[config.mk]
export PLATFORM = asap7
export DESIGN_NAME = segment_value_sampler
export DESIGN_NICKNAME = d
export VERILOG_FILES = /design/src/rtl/segment_sampler_pkg.sv /design/src/rtl/lfsr16.sv /design/src/rtl/segment_value_sampler.sv
export SDC_FILE = /design/constraint.sdc
export NUM_CORES = 1
export LEC_CHECK = 0
export BUFFER_PORTS_ARGS = -buffer_cell BUFx2_ASAP7_75t_R
export CAP_MARGIN = 30
export CORE_UTILIZATION = 40
export CORNER = BC
export DETAILED_ROUTE_END_ITERATION = 6
export SLEW_MARGIN = 20
export SYNTH_ARGS = -nofsm -noshare
export SYNTH_HDL_FRONTEND = slang
export SYNTH_SLANG_ARGS = --single-unit
[constraint.sdc]
# times in ps, capacitances in fF
create_clock -name in_clock -period 913 [get_ports in_clock]
set_input_delay 182.6 -clock in_clock [delete_from_list [all_inputs] [get_ports in_clock]]
set_output_delay 182.6 -clock in_clock [all_outputs]
set_load 5 [all_outputs]
[src/rtl/segment_sampler_pkg.sv]
// Shared types and constants for the segment value sampler and its LFSR.
// Latency: n/a (types, constants and a pure combinational helper).
// Backpressure: n/a.
package segment_sampler_pkg;

   typedef enum logic [1:0] {
      IDLE = 2'd0,
      CALC = 2'd1,
      DRAW = 2'd2,
      DONE = 2'd3
   } state_t;

   // Galois taps for x^16+x^14+x^13+x^11+1, right-shifting form.
   localparam logic [15:0] LFSR_TAPS  = 16'hB400;
   localparam logic [15:0] LFSR_RESET = 16'h0001;

   // Smallest 2^k-1 covering rng: smear the top set bit into every lower bit.
   function automatic logic [15:0] mask_from_range(input logic [15:0] rng);
      logic [15:0] m;
      m = rng;
      m = m | (m >> 1);
      m = m | (m >> 2);
      m = m | (m >> 4);
      m = m | (m >> 8);
      return m;
   endfunction

endpackage

[src/rtl/lfsr16.sv]
// 16-bit Galois LFSR with seed load (zero seed replaced by LFSR_RESET).
// Latency: new state visible the cycle after load/step.
// Backpressure: none; advances only when step is high, load has priority.
// Ports: in_clock/in_reset (async active-low), load+seed, step, state.
module lfsr16
   import segment_sampler_pkg::*;
(
   input  logic        in_clock,
   input  logic        in_reset,
   input  logic        load,
   input  logic [15:0] seed,
   input  logic        step,
   output logic [15:0] state
);

   always_ff @(posedge in_clock or negedge in_reset) begin
      if (!in_reset) begin
         state <= LFSR_RESET;
      end else if (load) begin
         // An all-zero state would lock the LFSR up forever.
         state <= (seed == 16'h0000) ? LFSR_RESET : seed;
      end else if (step) begin
         state <= (state >> 1) ^ (state[0] ? LFSR_TAPS : 16'h0000);
      end
   end

endmodule

[src/rtl/segment_value_sampler.sv]
// Draws a uniform value inside the chosen segment's [lower, upper] bounds.
// Latency: 3 cycles best case, MAX_TRIES+2 worst case, 2 for an empty segment.
// Backpressure: none; in_start is ignored while out_busy is high (no queue).
// Ports: in_clock, in_reset (async active-low), in_seed_load/in_seed,
//        in_start/in_segment_number, in_lower0..3/in_upper0..3,
//        out_value/out_valid/out_error/out_busy.
module segment_value_sampler
   import segment_sampler_pkg::*;
#(
   parameter int WIDTH     = 8,
   parameter int MAX_TRIES = 8
) (
   input  logic             in_clock,
   input  logic             in_reset,
   input  logic             in_seed_load,
   input  logic [15:0]      in_seed,
   input  logic             in_start,
   input  logic [1:0]       in_segment_number,
   input  logic [WIDTH-1:0] in_lower0,
   input  logic [WIDTH-1:0] in_lower1,
   input  logic [WIDTH-1:0] in_lower2,
   input  logic [WIDTH-1:0] in_lower3,
   input  logic [WIDTH-1:0] in_upper0,
   input  logic [WIDTH-1:0] in_upper1,
   input  logic [WIDTH-1:0] in_upper2,
   input  logic [WIDTH-1:0] in_upper3,
   output logic [WIDTH-1:0] out_value,
   output logic             out_valid,
   output logic             out_error,
   output logic             out_busy
);

   localparam int TW = $clog2(MAX_TRIES + 1);

   state_t           state;
   logic [WIDTH-1:0] lower_q;
   logic [WIDTH-1:0] upper_q;
   logic [WIDTH-1:0] range_q;
   logic [15:0]      mask_q;
   logic [TW-1:0]    tries_q;
   logic [TW-1:0]    tries_nxt;
   logic [15:0]      lfsr_state;
   logic [15:0]      cand;
   logic [WIDTH-1:0] sel_lower;
   logic [WIDTH-1:0] sel_upper;
   logic [WIDTH-1:0] diff;

   always_comb begin
      sel_lower = in_lower0;
      sel_upper = in_upper0;
      case (in_segment_number)
         2'd1:    begin sel_lower = in_lower1; sel_upper = in_upper1; end
         2'd2:    begin sel_lower = in_lower2; sel_upper = in_upper2; end
         2'd3:    begin sel_lower = in_lower3; sel_upper = in_upper3; end
         default: begin sel_lower = in_lower0; sel_upper = in_upper0; end
      endcase
   end

   assign diff      = upper_q - lower_q;
   // Full 16-bit candidate; mask_q has zeros above WIDTH so the top bits are 0.
   assign cand      = lfsr_state & mask_q;
   assign tries_nxt = tries_q + 1'b1;

   lfsr16 u_lfsr (
      .in_clock (in_clock),
      .in_reset (in_reset),
      .load     ((state == IDLE) && in_seed_load && !in_start),
      .seed     (in_seed),
      .step     (state == DRAW),
      .state    (lfsr_state)
   );

   always_ff @(posedge in_clock or negedge in_reset) begin
      if (!in_reset) begin
         state     <= IDLE;
         lower_q   <= '0;
         upper_q   <= '0;
         range_q   <= '0;
         mask_q    <= '0;
         tries_q   <= '0;
         out_value <= '0;
         out_error <= 1'b0;
      end else begin
         case (state)
            IDLE: begin
               if (in_start) begin
                  lower_q <= sel_lower;
                  upper_q <= sel_upper;
                  state   <= CALC;
               end
            end
            CALC: begin
               if (lower_q > upper_q) begin
                  out_value <= lower_q;
                  out_error <= 1'b1;
                  state     <= DONE;
               end else begin
                  range_q <= diff;
                  mask_q  <= mask_from_range(16'(diff));
                  tries_q <= '0;
                  state   <= DRAW;
               end
            end
            DRAW: begin
               if (cand <= 16'(range_q)) begin
                  out_value <= lower_q + cand[WIDTH-1:0];
                  out_error <= 1'b0;
                  state     <= DONE;
               end else begin
                  tries_q <= tries_nxt;
                  // mask <= 2*range+1, so cand>>1 <= range: always in bounds.
                  if (tries_nxt == TW'(MAX_TRIES)) begin
                     out_value <= lower_q + WIDTH'(cand >> 1);
                     out_error <= 1'b0;
                     state     <= DONE;
                  end
               end
            end
            DONE:    state <= IDLE;
            default: state <= IDLE;
         endcase
      end
   end

   assign out_valid = (state == DONE);
   assign out_busy  = (state != IDLE);

endmodule
==> results.sh <==
export IMPL_worst_pin_slew_ps=131
export IMPL_drive_gt1_frac=0.376
export IMPL_cp_end_kind="register"
export IMPL_synth_area_um2=70.3
export IMPL_synth_cell_types=43
export IMPL_max_freq_ghz=2.07
export IMPL_insertion_delay_ps=48
export IMPL_ys_warn_count=1
export IMPL_synth_main_ff_cell="DFFASRHQNx1"
export IMPL_critPathLaunchType="register"
export IMPL_grt_busiest_layer="M2"
export IMPL_fin_nets=790
export IMPL_arrival_ps=516
export IMPL_drc=0
export IMPL_fin_skew_ps=3.41
export IMPL_power_density_nw_per_um2=11800
export IMPL_synthTopCellsByArea="DFFASRHQNx1, AO21x1, OA211x2"
export IMPL_routed_wl_um=1500
export IMPL_num_vias=5306
export IMPL_r2r_slack_ps=430
export IMPL_relSlewSlack=0.591
export IMPL_rows=48
export IMPL_finalSetupViolCount=0
export IMPL_critPathMaxFanout=15
export IMPL_grt_pass1_vias=5118
export IMPL_root_buffer="BUFx4"
export IMPL_hp_class="register to register"
export IMPL_die_area_um2=233
export IMPL_final_cell_mix="BUFx2, INVx1, AO21x1"
export IMPL_hold_viol_final=0
export IMPL_dp_hpwl_um=1160
export IMPL_num_io_pins=97
export IMPL_routed_via_density=6.65
export IMPL_clockBufferDepth=2
export IMPL_clkSinkCount=62
export IMPL_synth_top_area_frac=0.334
export IMPL_peakVddDrop_v=0.00230
export IMPL_cts_setup_buffers=0
export IMPL_seqCellArea_um2=23.5
export IMPL_dieWidth_um=15.3
export IMPL_final_common_cell="BUFx2"
export IMPL_use_m2=0.179
export IMPL_max_cap_violations=0
export IMPL_tns_ps=0
export IMPL_grt_util_m3=0.161
export IMPL_gp_congestion=0.536
export IMPL_htreeDepth=3
export IMPL_period_needed_ps=483
export IMPL_outcome="finished clean"
export IMPL_ys_seq_elements=62
export IMPL_m4_usage=0.0261
export IMPL_wl_per_cell_um=1.87
export IMPL_antenna_cells=0
export IMPL_async_flop_share=1.00
export IMPL_start_util=0.412
export IMPL_fin_hold_ws_ps=42.2
export IMPL_grt_start_max_net_pins=63
export IMPL_finalMaxSlewViolations=0
export IMPL_grtUsageTotal=0.0814
export IMPL_syn_avg_cell_area_um2=0.127
export IMPL_n_fill_cell=938
export IMPL_drt_iter0_drc=152
export IMPL_overflow=0
export IMPL_cts_resized=0
export IMPL_synth_top_cell_by_area="DFFASRHQNx1"
export IMPL_multi_input_area_um2=40.9
export IMPL_coreArea_um2=171
export IMPL_min_period_over_period=0.529
export IMPL_syn_to_final_growth_pct=18.8
export IMPL_cp_required_ps=946
export IMPL_cts_hold_buf=0
export IMPL_io_buffers=96
export IMPL_cts_tree="built"
export IMPL_synth_seq_area_share=0.334
export IMPL_crit_type="register to register"
export IMPL_clk_pin_slew_ps=17
export IMPL_die_h_um=15.3
export IMPL_total_power_mw=0.982
export IMPL_numCtsBuffers=9
export IMPL_syn_instance_count=554
export IMPL_grt_pass1_wl_um=2420
export IMPL_rsz0062_at_grt="no"
export IMPL_leakage_nw=44.6
export IMPL_ant_nets=0
export IMPL_first_pass_iters=4
==> layer usage <==
layer / vias up / wire length, um
M7: - / 0
M6: 0 / 0
M5: 0 / 62
M4: 52 / 136
M3: 277 / 730
M2: 2887 / 566
M1: 2090 / -
==> layout make-up <==
cell class | count | share of cell area
clock buffer | 13 | 0.0215
clock inverter | 3 | 0.00314
timing repair buffer | 99 | 0.0943
multi-input combinational | 379 | 0.490
sequential | 62 | 0.282
tap | 96 | 0.0335
inverter | 84 | 0.0440
tie | 62 | 0.0325
==> registers in the layout, indices dropped and copies added (netlist names) <==
register,cells
mask_q,7
out_error,1
lower_q,8
state,2
upper_q,8
out_value,8
tries_q,4
u_lfsr.state,16
range_q,8
==> kinds of logic (layout without fill, tap and decap cells) <==
group / after synthesis / after routing / share of synthesized area
adder cells (fa/ha/maj): 12 / 12 / 0.0297
flip-flops: 62 / 62 / 0.334
AND/OR/NAND/NOR: 165 / 165 / 0.220
other: 1 / 62 / 0.000622
AO/OA/AOI/OAI: 182 / 182 / 0.286
XOR/XNOR: 20 / 20 / 0.0459
buffers and inverters: 112 / 199 / 0.0834
==> through the flow <==
stage,area (um^2),instances,util,worst slack (ps)
finish,83.5,798,0.489,430
global route,83.5,798,0.489,411
CTS,82.8,796,0.485,432
detailed placement,80.8,780,0.473,436
global placement,80.6,779,0.472,442
floorplan,72.9,615,-,462
==> power breakdown <==
part	internal, mW	switching (mW)	total, mW
registers	0.176	0.0668	0.243
clock network	0.0524	0.0400	0.0924
logic	0.319	0.327	0.646
==> cell usage after synthesis, types with 12 or more instances <==
library cell,count
OA21x2,25
OA211x2,41
AND3x1,12
AOI21x1,16
INVx1,84
DFFASRHQNx1,62
XNOR2x2,14
NOR2x1,42
BUFx2,26
NAND2x1,38
AO21x1,65
AND2x2,32
==> worst paths after layout <==
kind | startpoint | cells after the start | end
setup / recovery | u_lfsr.state[5] | 17 | out_value[6]
hold / removal | out_error | 1 | out_error
setup reg to reg | u_lfsr.state[5] | 17 | out_value[6]
hold reg to reg | out_error | 1 | out_error
max in group asynchronous | in_reset | 3 | upper_q[5]
min in group asynchronous | in_reset | 1 | u_lfsr.state[9]
==> critical path, cell delays in order, from the launching register on <==
cell and delay [ps]:
DFFASRHQNx1 55, NOR2x2 18, OA22x2 22, AND4x2 34
OA211x2 37, OAI21x1 38, AND2x2 27, AO21x1 20
FAx1 37, NAND2x1 9, OA211x2 26, AO21x1 19
AO22x2 21, MAJx2 20, OA211x2 22, OR4x1 30
XNOR2x1 10, AO21x2 18
(Power assumes the default switching activity.)
